### src/rtl/mini_pkg.sv
// Shared definitions for the MINI multi-precision arithmetic controller.
// Holds the FSM state encodings and the operation select codes.
package mini_pkg;

    localparam logic [1:0] ST_IDLE = 2'd0;
    localparam logic [1:0] ST_RUN  = 2'd1;
    localparam logic [1:0] ST_FIN  = 2'd2;

    localparam logic OP_ADD = 1'b0;
    localparam logic OP_SUB = 1'b1;

endpackage

### src/rtl/Adder8bit.sv
// Combinational 8-bit adder with carry in/out, time-shared by adder_sequencer.
// Ports: A, B   - byte operands
//        CIN    - carry in
//        SUM    - byte sum
//        CARRY  - carry out of bit 7
module Adder8bit (
    input  logic [7:0] A,
    input  logic [7:0] B,
    input  logic       CIN,
    output logic [7:0] SUM,
    output logic       CARRY
);

    assign {CARRY, SUM} = {1'b0, A} + {1'b0, B} + {8'd0, CIN};

endmodule

### src/rtl/adder_sequencer.sv
// Multi-precision add/subtract controller. Processes NBYTES-wide operands one
// byte per clock (LSB first) through a single Adder8bit, chaining the carry
// through a register.
// Ports: CLK, RST (async, active-high)
//        START/READY handshake, OP (0 add, 1 subtract), A, B operands
//        DONE one-cycle pulse with RESULT, COUT (1 = no borrow on subtract), OVF
//
// state    | meaning
// ST_IDLE  | READY high, waiting for START
// ST_RUN   | one byte per cycle, idx selects the byte
// ST_FIN   | DONE pulse, outputs valid
module adder_sequencer
    import mini_pkg::*;
#(
    parameter int NBYTES = 4
) (
    input  logic                CLK,
    input  logic                RST,
    input  logic                START,
    input  logic                OP,
    input  logic [8*NBYTES-1:0] A,
    input  logic [8*NBYTES-1:0] B,
    output logic                READY,
    output logic                DONE,
    output logic [8*NBYTES-1:0] RESULT,
    output logic                COUT,
    output logic                OVF
);

    localparam int W    = 8 * NBYTES;
    localparam int IDXW = (NBYTES > 1) ? $clog2(NBYTES) : 1;
    localparam logic [IDXW-1:0] IDX_LAST = IDXW'(NBYTES - 1);

    logic [1:0]      state_q, state_d;
    logic [W-1:0]    a_q, a_d;
    logic [W-1:0]    b_q, b_d;
    logic [W-1:0]    result_q, result_d;
    logic            carry_q, carry_d;
    logic            cout_q, cout_d;
    logic            ovf_q, ovf_d;
    logic [IDXW-1:0] idx_q, idx_d;

    logic [7:0]      add_a, add_b, add_sum;
    logic            add_carry;
    logic            a_msb, b_msb;

    // Byte offset is {idx, 3'b000}, i.e. idx*8, without any width extension.
    assign add_a = a_q[{idx_q, 3'b000} +: 8];
    assign add_b = b_q[{idx_q, 3'b000} +: 8];

    Adder8bit u_adder (
        .A     (add_a),
        .B     (add_b),
        .CIN   (carry_q),
        .SUM   (add_sum),
        .CARRY (add_carry)
    );

    // b_q already holds ~B for subtract, so the same-sign test covers both ops.
    assign a_msb = a_q[W-1];
    assign b_msb = b_q[W-1];

    always_ff @(posedge CLK or posedge RST) begin
        if (RST) begin
            state_q  <= ST_IDLE;
            a_q      <= '0;
            b_q      <= '0;
            result_q <= '0;
            carry_q  <= 1'b0;
            cout_q   <= 1'b0;
            ovf_q    <= 1'b0;
            idx_q    <= '0;
        end else begin
            state_q  <= state_d;
            a_q      <= a_d;
            b_q      <= b_d;
            result_q <= result_d;
            carry_q  <= carry_d;
            cout_q   <= cout_d;
            ovf_q    <= ovf_d;
            idx_q    <= idx_d;
        end
    end

    always_comb begin
        state_d = state_q;
        case (state_q)
            ST_IDLE: if (START) state_d = ST_RUN;
            ST_RUN:  if (idx_q == IDX_LAST) state_d = ST_FIN;
            ST_FIN:  state_d = ST_IDLE;
            default: state_d = ST_IDLE;
        endcase
    end

    always_comb begin
        READY = (state_q == ST_IDLE);
        DONE  = (state_q == ST_FIN);
    end

    always_comb begin
        a_d      = a_q;
        b_d      = b_q;
        result_d = result_q;
        carry_d  = carry_q;
        cout_d   = cout_q;
        ovf_d    = ovf_q;
        idx_d    = idx_q;
        case (state_q)
            ST_IDLE: begin
                if (START) begin
                    a_d      = A;
                    b_d      = (OP == OP_SUB) ? ~B : B;
                    carry_d  = OP;
                    idx_d    = '0;
                    result_d = '0;
                end
            end
            ST_RUN: begin
                result_d[{idx_q, 3'b000} +: 8] = add_sum;
                carry_d = add_carry;
                if (idx_q == IDX_LAST) begin
                    cout_d = add_carry;
                    ovf_d  = (a_msb == b_msb) && (add_sum[7] != a_msb);
                end else begin
                    idx_d = idx_q + 1'b1;
                end
            end
            default: ;
        endcase
    end

    assign RESULT = result_q;
    assign COUT   = cout_q;
    assign OVF    = ovf_q;

endmodule

### config.mk
export PLATFORM = ihp-sg13g2
export DESIGN_NAME = adder_sequencer
export DESIGN_NICKNAME = d
export VERILOG_FILES = /design/src/rtl/mini_pkg.sv /design/src/rtl/Adder8bit.sv /design/src/rtl/adder_sequencer.sv
export SDC_FILE = /design/constraint.sdc
export NUM_CORES = 1
export LEC_CHECK = 0
export BUFFER_PORTS_ARGS = -buffer_cell sg13g2_buf_2
export CORE_ASPECT_RATIO = 1.75
export CORE_MARGIN = 20
export CORE_UTILIZATION = 50
export CTS_BUF_LIST = sg13g2_buf_4
export CTS_CLUSTER_SIZE = 7
export DETAILED_ROUTE_END_ITERATION = 8
export GPL_ROUTABILITY_DRIVEN = 0
export PLACE_DENSITY = 0.72
export REMOVE_ABC_BUFFERS = 1
export SETUP_SLACK_MARGIN = 0.15
export SYNTH_ARGS = -nofsm -noshare
export SYNTH_HDL_FRONTEND = slang
export SYNTH_SLANG_ARGS = --single-unit
export TNS_END_PERCENT = 50
### constraint.sdc
create_clock -name CLK -period 2.49 [get_ports CLK]
set_input_delay 0.1245 -clock CLK [delete_from_list [all_inputs] [get_ports CLK]]
set_output_delay 0.1245 -clock CLK [all_outputs]
set_load 0.05 [all_outputs]
* After elaboration in Yosys (flattened, before gate mapping) *
Cells that the tools add are included.

storage, ports and cells
  word-level logic and storage cells = 45
  output and inout bits = 36
  register bits = 103
  input bits = 68

operators by class
  $add $sub $neg = 4
  equal/unequal tests = 8
  mux-type cells = 12
  reductions and logical operators = 8
  shifts and indexed selects = 4
  bitwise operators = 1

operator list
  cell                    number
  $mux 32                 2
  $pmux 32 s2             1
  $shiftx 32x6->8         2
  $bwmux 32               1
  $not 32->32             1
  $shift 8x7->32 const A  1
  $shiftx 8x7->32         1
  $add 8x8->9             1
  $add 9x1->9             1
  $mux 2                  4
  $pmux 2 s2              2
  $reduce_and 2->1        4
  $neg 5->7               1
  $ne 2x2->1 const B      3
  $eq 2x2->1 const B      2
  $reduce_and 3->1        1
  $add 2x1->2 const B     1
  $eq 2x1->1 const B      1
  $logic_not 2->1         1
  $pmux 1 s2              1
  $reduce_bool 2->1       1
  $eq 1x1->1              1
  $logic_and 1x1->1       1
  $mux 1                  1
  $ne 1x1->1              1

* Depth between registers and ports, before layout *
Gate-level depths: netlist (run 1).

  depth after elaboration = 6
  depth in mapped cells = 11
  mapped depth without buffers = 8

* Hierarchy *
A second synthesis (run 1) with hierarchy kept.

second synthesis, totals
  cells, all modules = 424
  area, all modules = 9922.7 um^2

modules (own cells, without submodules)
  module           area each (um^2)  cells each  instances
  adder_sequencer  9095.4            343         1
  Adder8bit        827.3             81          1

* Worst setup path after synthesis (run 1) *
Ideal clock, no wire load.

  kind = flip-flop to flip-flop
  start point = register idx_q[1]
  end point = register ovf_q (netlist: OVF)
  cell stages (with the launch flop) = 10
  slack = 868 ps
  buffers on the path = 1
  arrival time = 1500 ps
  required time = 2368 ps
  path through = dfrbpq_1 > buf_16 > mux4_1 > and2_1 > nand3b_1 > o21ai_1 > a21o_1 > o21ai_1 > xnor2_1 > mux2_1

between the ends
  longest elaborated chain between the ends = 5
  elaborated cells on any way between the ends = 8

RTL lines
  what                                       RTL line                                      text
  start, declared                            adder_sequencer.sv:41                         logic [IDXW-1:0] idx_q, idx_d;
  start signal, assigned                     adder_sequencer.sv:81                         idx_q <= idx_d;
  $shiftx 32x6->8, on equally long branches  adder_sequencer.sv:48, adder_sequencer.sv:49
  $add 8x8->9                                Adder8bit.sv:14                               assign {CARRY, SUM} = {1'b0, A} + {1'b0, B} + {8'd0, CIN};
  $add 9x1->9                                Adder8bit.sv:14
  $ne 1x1->1                                 adder_sequencer.sv:123                        ovf_d = (a_msb == b_msb) && (add_sum[7] != a_msb);
  $logic_and 1x1->1                          adder_sequencer.sv:123
  end signal, assigned                       adder_sequencer.sv:80                         ovf_q <= ovf_d;
  end, declared                              adder_sequencer.sv:40                         logic ovf_q, ovf_d;

Several ways; a longest one is shown, not always the timed one.
A chain may end at the register's enable or synchronous reset.

* Final worst setup path (run 1) *
  start point = register idx_q[0]
  end point = register ovf_q (netlist: OVF)

Same word-level chain as after synthesis.

==> results of run 1 <==
==> per-stage QoR <==
step,worst slack (ns),cells,area (sq um)
finish,0.346,630,11000
global route,0.183,630,11000
CTS,0.331,607,10600
detailed placement,0.344,565,10100
global placement,0.446,565,10100
floorplan,-0.150,408,8720
==> area by class of cell <==
cell class | instances | area [sq um]
fill | 873 | 6630
sequential | 103 | 5050
inverter | 9 | 49.0
timing repair buffer | 196 | 1960
multi-input combinational | 296 | 3630
clock inverter | 9 | 49.0
clock buffer | 17 | 247
==> worst max-delay path: cells and delay by family, from the launching register on <==
family,cells,cell delay [ns]
AOI/OAI and AO/OA,3,0.57
muxes,2,0.45
DFF,1,0.34
and+or+nand+nor,2,0.24
xor gates and xnor gates,1,0.24
buffers and inverters,1,0.20
==> layout by cell type (no fill, tap or decap), drive strengths merged, types with 16 or more instances in the layout <==
cell type    count
xnor2           45
dlygate4sd3     39
dfrbpq         103
o21ai           67
nand3           31
mux4            16
buf            174
inv             18
nand2           57
mux2            33
==> metal layers <==
metal   share of wire [%]  vias to the layer above
Metal1                  -                     1983
Metal2                 57                     1704
Metal3                 41                       52
Metal4                1.6                        0
Metal5                  0                        -
==> flip-flops by register name, indices dropped and copies added (netlist names) <==
register,flops
b_q,32
idx_q,2
RESULT,32
a_q,32
COUT,1
carry_q,1
OVF,1
state_q,2
==> logic make-up (layout without fill, tap and decap cells) <==
family | Yosys count | count (layout) | synth area share [%]
xor gates and xnor gates | 48 | 48 | 7.68
and+or+nand+nor | 119 | 119 | 10.8
DFF | 103 | 103 | 55.6
buffers and inverters | 41 | 231 | 4.38
AOI/OAI and AO/OA | 80 | 80 | 8.24
muxes | 49 | 49 | 13.3
==> repair_timing <==
action                                 4_1_cts  5_1_grt
endpoints found under the hold margin       16       23
hold buffers                                16       23
setup buffers                                0        0
==> power by group through the flow <==
| stage | registers (W) | clock network (W) | logic, W |
|---|---|---|---|
| 6_report | 0.00363 | 0.000609 | 0.00312 |
| 5_1_grt | 0.00369 | 0.000680 | 0.00343 |
| 4_1_cts | 0.00364 | 0.000622 | 0.00311 |
| 3_5_place_dp | 0.00367 | 0 | 0.00309 |
| 3_3_place_gp | 0.00367 | 0 | 0.00299 |
| 2_1_floorplan | 0.00391 | 0 | 0.00208 |
==> worst max path at each step <==
stage,from,endpoint,slack (ns),cells past startpoint
4_1_cts,idx_q[1]$_DFFE_PP0P_,OVF$_DFFE_PP0P_,0.33,9
6_report,idx_q[0]$_DFFE_PP0P_,OVF$_DFFE_PP0P_,0.35,9
3_3_place_gp,idx_q[1]$_DFFE_PP0P_,OVF$_DFFE_PP0P_,0.45,10
2_1_floorplan,state_q[1]$_DFFE_PP0P_,a_q[0]$_DFFE_PP0P_,-0.15,3
5_1_grt,idx_q[0]$_DFFE_PP0P_,OVF$_DFFE_PP0P_,0.18,9
3_5_place_dp,idx_q[1]$_DFFE_PP0P_,OVF$_DFFE_PP0P_,0.34,9
==> metrics.cfg, run 1 <==
[drt]
dr.pass1.iters=4
metal4_length_um=269
viasPerCell=5.93
final_antenna_net_count=0
route.vias.total=3739
wl_um=16800
drtIter0Drc=180
metal2_length_um=9620
wl_per_cell_um=26.6
metal3_length_um=6890
drc=0

[yosys]
synth_top_area_share_pct=55.6
synth.area.top_cells=dfrbpq_1, xnor2_1, mux4_1
syn_area_sq_um=9070
syn_area_per_cell_sq_um=20.6
synth.most_common_cell=dfrbpq_1
yosysTopAreaCell=dfrbpq_1
synth.distinct_cells=27
synth_common_cells=dfrbpq_1, o21ai_1, nand2_1
ys_seq_elements=103
ys.flop_type=dfrbpq_1
postSynthCellCount=440
ys_warn_count=1
yosysSeqAreaShare_pct=55.6

[setup_path]
worstReg2RegStart=idx_q[0]$_DFFE_PP0P_
reg2reg_slack_ns=0.35
crit_path_top_delay_cell=dfrbpq_1
crit_path_frequent_cell=o21ai_1
timing.rr.end=OVF$_DFFE_PP0P_
worstPathRequired_ns=2.68
cp_cell_sequence=buf_1 -> mux4_1 -> nor2_1 -> nor3_2 -> o21ai_1 -> a21o_1 -> o21ai_1 -> xnor2_1 -> mux2_1
critPathArrivalTime_ns=2.33
r2r_cells=9
path_class=reg2reg
end_kind=register
cp_max_fo=7
slowest_delay_ns=0.34
cp-start-kind=register

[placement]
port_buffers=103
dp.final_hpwl_um=13600

[floorplan]
rows=46
core_region_area_sq_um=17600
ioPinCount=104
start_util_pct=51.5
die_w_um=142
chipHeight_um=218
tap_cells=0
design.die.area_sq_um=30900

[timing]
tightestPinTransition_ns=0.421
min_period_ns=2.14
finalHoldViolations=0
hold_slack_ns=0.0246
fmax_mhz=466
tns_ns=0
drv_slew=0
grt_setup_unrepaired=no
setup_viol=0
fin_worst_skew_ns=0.00766
period_share_pct=86.1
fanout_violations=1
slew-limit-headroom_pct=83.2

[worst_hold_path]
whs_path_depth=3
hold_path_class=in2reg
worstHoldEndpoint=b_q[0]$_DFFE_PP0P_
hp-start=B[0]

[clock_tree]
cts_max_level=4
clock_path_buffers=2
cts_tree=done
tritoncts.num_buffers=17
cts_resized=0
clk_latency_ns=0.30
clkTransAtPathRegs_ns=0.05
cts-root-buf=buf_4
cts_sinks=103

[power]
p_int_w=0.00489
p_comb_share_pct=42.4
p_per_area_nw_per_um2=670
p_sw_w=0.00246
seqPwrFrac_pct=49.3
pwr-share-clk_pct=8.3
peakVddDrop_v=0.00639
netSwitchingFraction_pct=33.5
leakagePower_nw=491
total_power_w=0.00736

[job]
drv_cap=0

[grt]
grt_pass1_vias=3837
grt_pass1_wl_um=25400
use_metal4_pct=0
grt_use_metal2_pct=19.9
grtUsageTotal_pct=7.46
use_metal3_pct=10.9
antenna_found_initial=0
grt_max_degree=17
overflow=0
grt-busiest-layer=Metal2

[status]
violations=fanout limit
status=finished with violations

[cells_and_area]
final_core_util_pct=62.4
antenna_cells=0
area_growth_pct=21.1
drive_above_1_share_pct=19.7
final_nets=691

Note: power is estimated with default switching activity, not from simulation.
==> run 2, diff against run 1 <==
HOLD_SLACK_MARGIN = 0.12   (was not set)
==> metrics.cfg, run 2 (same netlist as run 1, synthesis figures left out) <==
[cells_and_area]
area_growth_pct=26.6  ; was 21.1%
antenna_cells=0  ; unchanged
mostFrequentLayoutCells=dfrbpq_1, buf_2, dlygate4sd3_1  ; was dfrbpq_1, buf_2, o21ai_1
final_core_util_pct=65.2  ; was 62.4%
drive_above_1_share_pct=18.8  ; was 19.7%
final_nets=722  ; was 691
nFillCells=834  ; was 873

[drt]
metal2_length_um=10300  ; was 9620 um
metal3_length_um=7000  ; was 6890 um
wl_per_cell_um=26.6  ; about the same
route.vias.total=3885  ; was 3739
drtIter0Drc=178  ; was 180
wl_um=17600  ; was 16800 um
dr.pass1.iters=5  ; was 4
viasPerCell=5.88  ; was 5.93
final_antenna_net_count=0  ; unchanged
drc=0  ; unchanged
metal4_length_um=310  ; was 269 um

[grt]
grtUsageTotal_pct=7.89  ; was 7.46%
grt_pass1_wl_um=27200  ; was 25400 um
grt_max_degree=17  ; unchanged
overflow=0  ; unchanged
grt_pass1_vias=4074  ; was 3837
antenna_found_initial=0  ; unchanged

[floorplan]
start_util_pct=51.5  ; unchanged
ioPinCount=104  ; unchanged
rows=46  ; unchanged
die_w_um=142  ; unchanged
design.die.area_sq_um=30900  ; unchanged
tap_cells=0  ; unchanged
core_region_area_sq_um=17600  ; unchanged
chipHeight_um=218  ; unchanged

[setup_path]
timing.rr.end=OVF$_DFFE_PP0P_  ; unchanged
worstPathRequired_ns=2.68  ; about the same
critPathArrivalTime_ns=2.33  ; about the same
cp_max_fo=7  ; unchanged
r2r_cells=9  ; unchanged
worstReg2RegStart=idx_q[0]$_DFFE_PP0P_  ; unchanged
reg2reg_slack_ns=0.34  ; was 0.35 ns
crit_start=idx_q[0]$_DFFE_PP0P_  ; unchanged
end_kind=register  ; unchanged
path_class=reg2reg  ; unchanged
cp-start-kind=register  ; unchanged

[timing]
grt_setup_unrepaired=no  ; unchanged
setup_viol=0  ; unchanged
setup_slack_ns=0.345  ; was 0.346 ns
fin_worst_skew_ns=0.00852  ; was 0.00766 ns
drv_slew=0  ; unchanged
min_period_ns=2.15  ; was 2.14 ns
slew-limit-headroom_pct=82.8  ; was 83.2%
tightestPinTransition_ns=0.430  ; was 0.421 ns
period_share_pct=86.2  ; was 86.1%
fmax_mhz=466  ; about the same
fanout_violations=1  ; unchanged
finalHoldViolations=0  ; unchanged

[worst_hold_path]
whs_path_depth=2  ; was 3
hold_path_class=reg2reg  ; was in2reg
worstHoldEndpoint=b_q[28]$_DFFE_PP0P_  ; was b_q[0]$_DFFE_PP0P_
hp-start=b_q[28]$_DFFE_PP0P_  ; was B[0]

[clock_tree]
clkTransAtPathRegs_ns=0.05  ; about the same
cts_max_level=4  ; unchanged
cts_tree=done  ; unchanged
clock_path_buffers=2  ; unchanged
cts-root-buf=buf_4  ; unchanged
cts_sinks=103  ; unchanged
tritoncts.num_buffers=17  ; unchanged
clk_latency_ns=0.30  ; about the same
post-cts-setup-buffers=0  ; unchanged

[placement]
dp.final_hpwl_um=13600  ; unchanged
dp_worst_setup_slack_ns=0.344  ; unchanged
port_buffers=103  ; unchanged

[power]
p_per_area_nw_per_um2=644  ; was 670 nW/um^2
leakagePower_nw=472  ; was 491 nW
p_sw_w=0.00248  ; was 0.00246 W
peakVddDrop_v=0.00640  ; was 0.00639 V
p_comb_share_pct=42.7  ; was 42.4%
total_power_w=0.00740  ; was 0.00736 W
pwr-share-clk_pct=8.2  ; was 8.3%
seqPwrFrac_pct=49.1  ; was 49.3%
p_int_w=0.00492  ; was 0.00489 W
netSwitchingFraction_pct=33.5  ; about the same

[status]
status=finished with violations  ; unchanged
violations=fanout limit  ; unchanged

[job]
drv_cap=0  ; unchanged

## run 2: stage by stage
stage	instances	cell area [sq um]	setup TNS, ns	hold WS [ns]
after detailed placement	565	10100	0	0.278
final	661	11500	0	0.287
after global placement	565	10100	0	0.277
after CTS	661	11500	0	0.271
after floorplan	408	8720	-9.91	0.254
after global routing	661	11500	0	0.292
## run 2: worst max-delay path by stage
stage | to | cells past startpoint
finish | OVF$_DFFE_PP0P_ | 9
global route | OVF$_DFFE_PP0P_ | 9
CTS | OVF$_DFFE_PP0P_ | 9
detailed placement | OVF$_DFFE_PP0P_ | 9
global placement | OVF$_DFFE_PP0P_ | 10
floorplan | a_q[0]$_DFFE_PP0P_ | 3
## run 2: area by class of cell
class | count | area, sq um | area share, %
sequential | 103 | 5050 | 43.9
multi-input combinational | 296 | 3630 | 31.6
timing repair buffer | 227 | 2470 | 21.5
clock buffer | 17 | 247 | 2.15
clock inverter | 9 | 49.0 | 0.426
inverter | 9 | 49.0 | 0.426
## run 2: timing repair
item | 4_1_cts | 5_1_grt
hold endpoints to repair | 68 | 0
hold buffers | 70 | 0
resized for setup | 0 | 0
## run 2: worst max-delay path, cell delays in order (launching register included)
cell and delay [ns]:
dfrbpq_1 0.34, buf_1 0.20, mux4_1 0.23, nor2_1 0.15, nor3_2 0.08, o21ai_1 0.26
a21o_1 0.21, o21ai_1 0.10, xnor2_1 0.24, mux2_1 0.21
## run 2: per-layer routing
layer	track usage, %	share of wire, %
Metal2	21.7	58
Metal5	0	0
Metal3	11.0	40
Metal4	0	1.8
## run 2: power groups by stage
stage / Sequential (W) / Clock [W] / Combinational (W)
2_1_floorplan: 0.00391 / 0 / 0.00208
3_3_place_gp: 0.00367 / 0 / 0.00299
3_5_place_dp: 0.00367 / 0 / 0.00309
4_1_cts: 0.00364 / 0.000622 / 0.00317
5_1_grt: 0.00369 / 0.000679 / 0.00347
6_report: 0.00363 / 0.000609 / 0.00316
==> run 3, diff against run 2 <==
CORE_UTILIZATION = 57   (was 50)
PLACE_DENSITY = 0.81   (was 0.72)
==> metrics.cfg, run 3 (same netlist as run 1, synthesis figures left out) <==
[timing]
fmax_mhz=467  ; was 466 MHz
finalHoldViolations=0  ; unchanged
grt_setup_unrepaired=no  ; unchanged
tightestPinTransition_ns=0.420  ; was 0.430 ns
period_share_pct=85.9  ; was 86.2%
setup_viol=0  ; unchanged
min_period_ns=2.14  ; was 2.15 ns
drv_slew=0  ; unchanged
fanout_violations=1  ; unchanged
slew-limit-headroom_pct=83.3  ; was 82.8%
tns_ns=0  ; unchanged
setup_slack_ns=0.351  ; was 0.345 ns
fin_worst_skew_ns=0.0118  ; was 0.00852 ns

[cells_and_area]
drive_above_1_share_pct=19.4  ; was 18.8%
final_nets=721  ; was 722
final_common_cell=buf_2
antenna_cells=0  ; unchanged
mostFrequentLayoutCells=buf_2, dfrbpq_1, dlygate4sd3_1  ; was dfrbpq_1, buf_2, dlygate4sd3_1
area_growth_pct=26.4  ; was 26.6%
final_core_util_pct=74.3  ; was 65.2%

[setup_path]
cp_max_fo=8  ; was 7
cp-start-kind=register  ; unchanged
end_kind=register  ; unchanged
reg2reg_slack_ns=0.35  ; was 0.34 ns
worstPathRequired_ns=2.68  ; about the same
worstReg2RegStart=idx_q[0]$_DFFE_PP0P_  ; unchanged
path_class=reg2reg  ; unchanged
crit_start=idx_q[0]$_DFFE_PP0P_  ; unchanged
critPathArrivalTime_ns=2.32  ; was 2.33 ns

[grt]
grt_pass1_vias=4064  ; was 4074
grt_pass1_wl_um=28100  ; was 27200 um
overflow=0  ; unchanged
antenna_found_initial=0  ; unchanged
grtUsageTotal_pct=9.20  ; was 7.89%
grt_max_degree=17  ; unchanged

[floorplan]
ioPinCount=104  ; unchanged
start_util_pct=58.7  ; was 51.5%
rows=43  ; was 46
core_region_area_sq_um=15400  ; was 17600 sq um
design.die.area_sq_um=28000  ; was 30900 sq um
die_w_um=135  ; was 142 um
tap_cells=0  ; unchanged
chipHeight_um=207  ; was 218 um

[worst_hold_path]
hold_path_class=in2reg  ; was reg2reg
hp-start=OP  ; was b_q[28]$_DFFE_PP0P_

[status]
violations=fanout limit  ; unchanged
status=finished with violations  ; unchanged

[clock_tree]
cts_sinks=103  ; unchanged
cts_resized=0  ; unchanged
tritoncts.num_buffers=17  ; unchanged
cts-root-buf=buf_4  ; unchanged
clock_path_buffers=2  ; unchanged
clkTransAtPathRegs_ns=0.05  ; about the same
clk_latency_ns=0.30  ; about the same
cts_tree=done  ; unchanged
cts_max_level=4  ; unchanged

[drt]
wl_um=18500  ; was 17600 um
dr.pass1.iters=4  ; was 5
drc=0  ; unchanged
wl_per_cell_um=28.0  ; was 26.6 um
route.vias.total=4006  ; was 3885
final_antenna_net_count=0  ; unchanged
drtIter0Drc=199  ; was 178
viasPerCell=6.07  ; was 5.88

[placement]
port_buffers=103  ; unchanged
dp.final_hpwl_um=13400  ; was 13600 um
dp_worst_setup_slack_ns=0.373  ; was 0.344 ns

[power]
p_int_w=0.00493  ; was 0.00492 W
leakagePower_nw=346  ; was 472 nW
p_per_area_nw_per_um2=649  ; was 644 nW/um^2
peakVddDrop_v=0.00675  ; was 0.00640 V
p_comb_share_pct=43.2  ; was 42.7%
seqPwrFrac_pct=48.6  ; was 49.1%
p_sw_w=0.00251  ; was 0.00248 W
netSwitchingFraction_pct=33.7  ; was 33.5%
pwr-share-clk_pct=8.2  ; about the same

[job]
drv_cap=0  ; unchanged

[run 3: cell types whose count changed in the layout (fill, tap and decap cells not counted)]
| cell | change |
|---|---|
| dlygate4sd3_1 | -2 |
| buf_2 | +4 |
| buf_1 | -3 |
[run 3: worst paths after layout]
path	to	depth (start not counted)
worst max register to register	OVF$_DFFE_PP0P_	9
worst max-delay path	OVF$_DFFE_PP0P_	9
worst min-delay path	carry_q$_DFFE_PP0P_	5
max in group asynchronous	b_q[1]$_DFFE_PP0P_	5
worst min register to register	RESULT[9]$_DFFE_PP0P_	2
min in group asynchronous	RESULT[10]$_DFFE_PP0P_	2
[run 3: routing by layer]
metal | global-route usage, % | wire, um | up-vias | part of all wire (%)
Metal5 | 0 | 38 | - | 0.21
Metal4 | 0.201 | 649 | 3 | 3.5
Metal3 | 12.2 | 7060 | 104 | 38
Metal2 | 26.0 | 10700 | 1849 | 58
Metal1 | - | - | 2050 | -
[run 3: final cells by class]
type / count / area [sq um]
clock buffers: 17 / 247
clock inverters: 9 / 49.0
fillers: 621 / 3980
inverters: 9 / 49.0
multi-input cells: 296 / 3630
flip-flops and latches: 103 / 5050
repair buffers: 226 / 2450
[run 3: per-stage QoR]
step	std cells	cell area (sq um)	hold WS, ns	power [W]
floorplan	408	8720	0.254	0.00599
global placement	565	10100	0.273	0.00661
detailed placement	565	10100	0.278	0.00675
CTS	659	11500	0.163	0.00742
global route	660	11500	0.193	0.00785
finish	660	11500	0.175	0.00745
[run 3: critical path: stages (launching register included)]
cell	delay, ns
dfrbpq_1	0.33
buf_1	0.19
buf_2	0.21
mux4_1	0.25
nand2_1	0.14
a21o_1	0.16
a21o_1	0.13
o21ai_1	0.14
xnor2_1	0.26
mux2_1	0.22
[run 3: power groups by stage]
stage                     sequential (W)  clock [W]  combinational, W
after global placement           0.00363          0           0.00298
after floorplan                  0.00391          0           0.00208
after global routing             0.00367   0.000679           0.00350
final                            0.00362   0.000612           0.00321
after CTS                        0.00362   0.000620           0.00318
after detailed placement         0.00365          0           0.00310
[run 3: repair_timing]
| item | in CTS | in global routing |
|---|---|---|
| endpoints found under the hold margin | 65 | 0 |
| setup buffers | 0 | 1 |
| hold buffers | 68 | 0 |
| endpoints found under the setup margin | 0 | 1 |
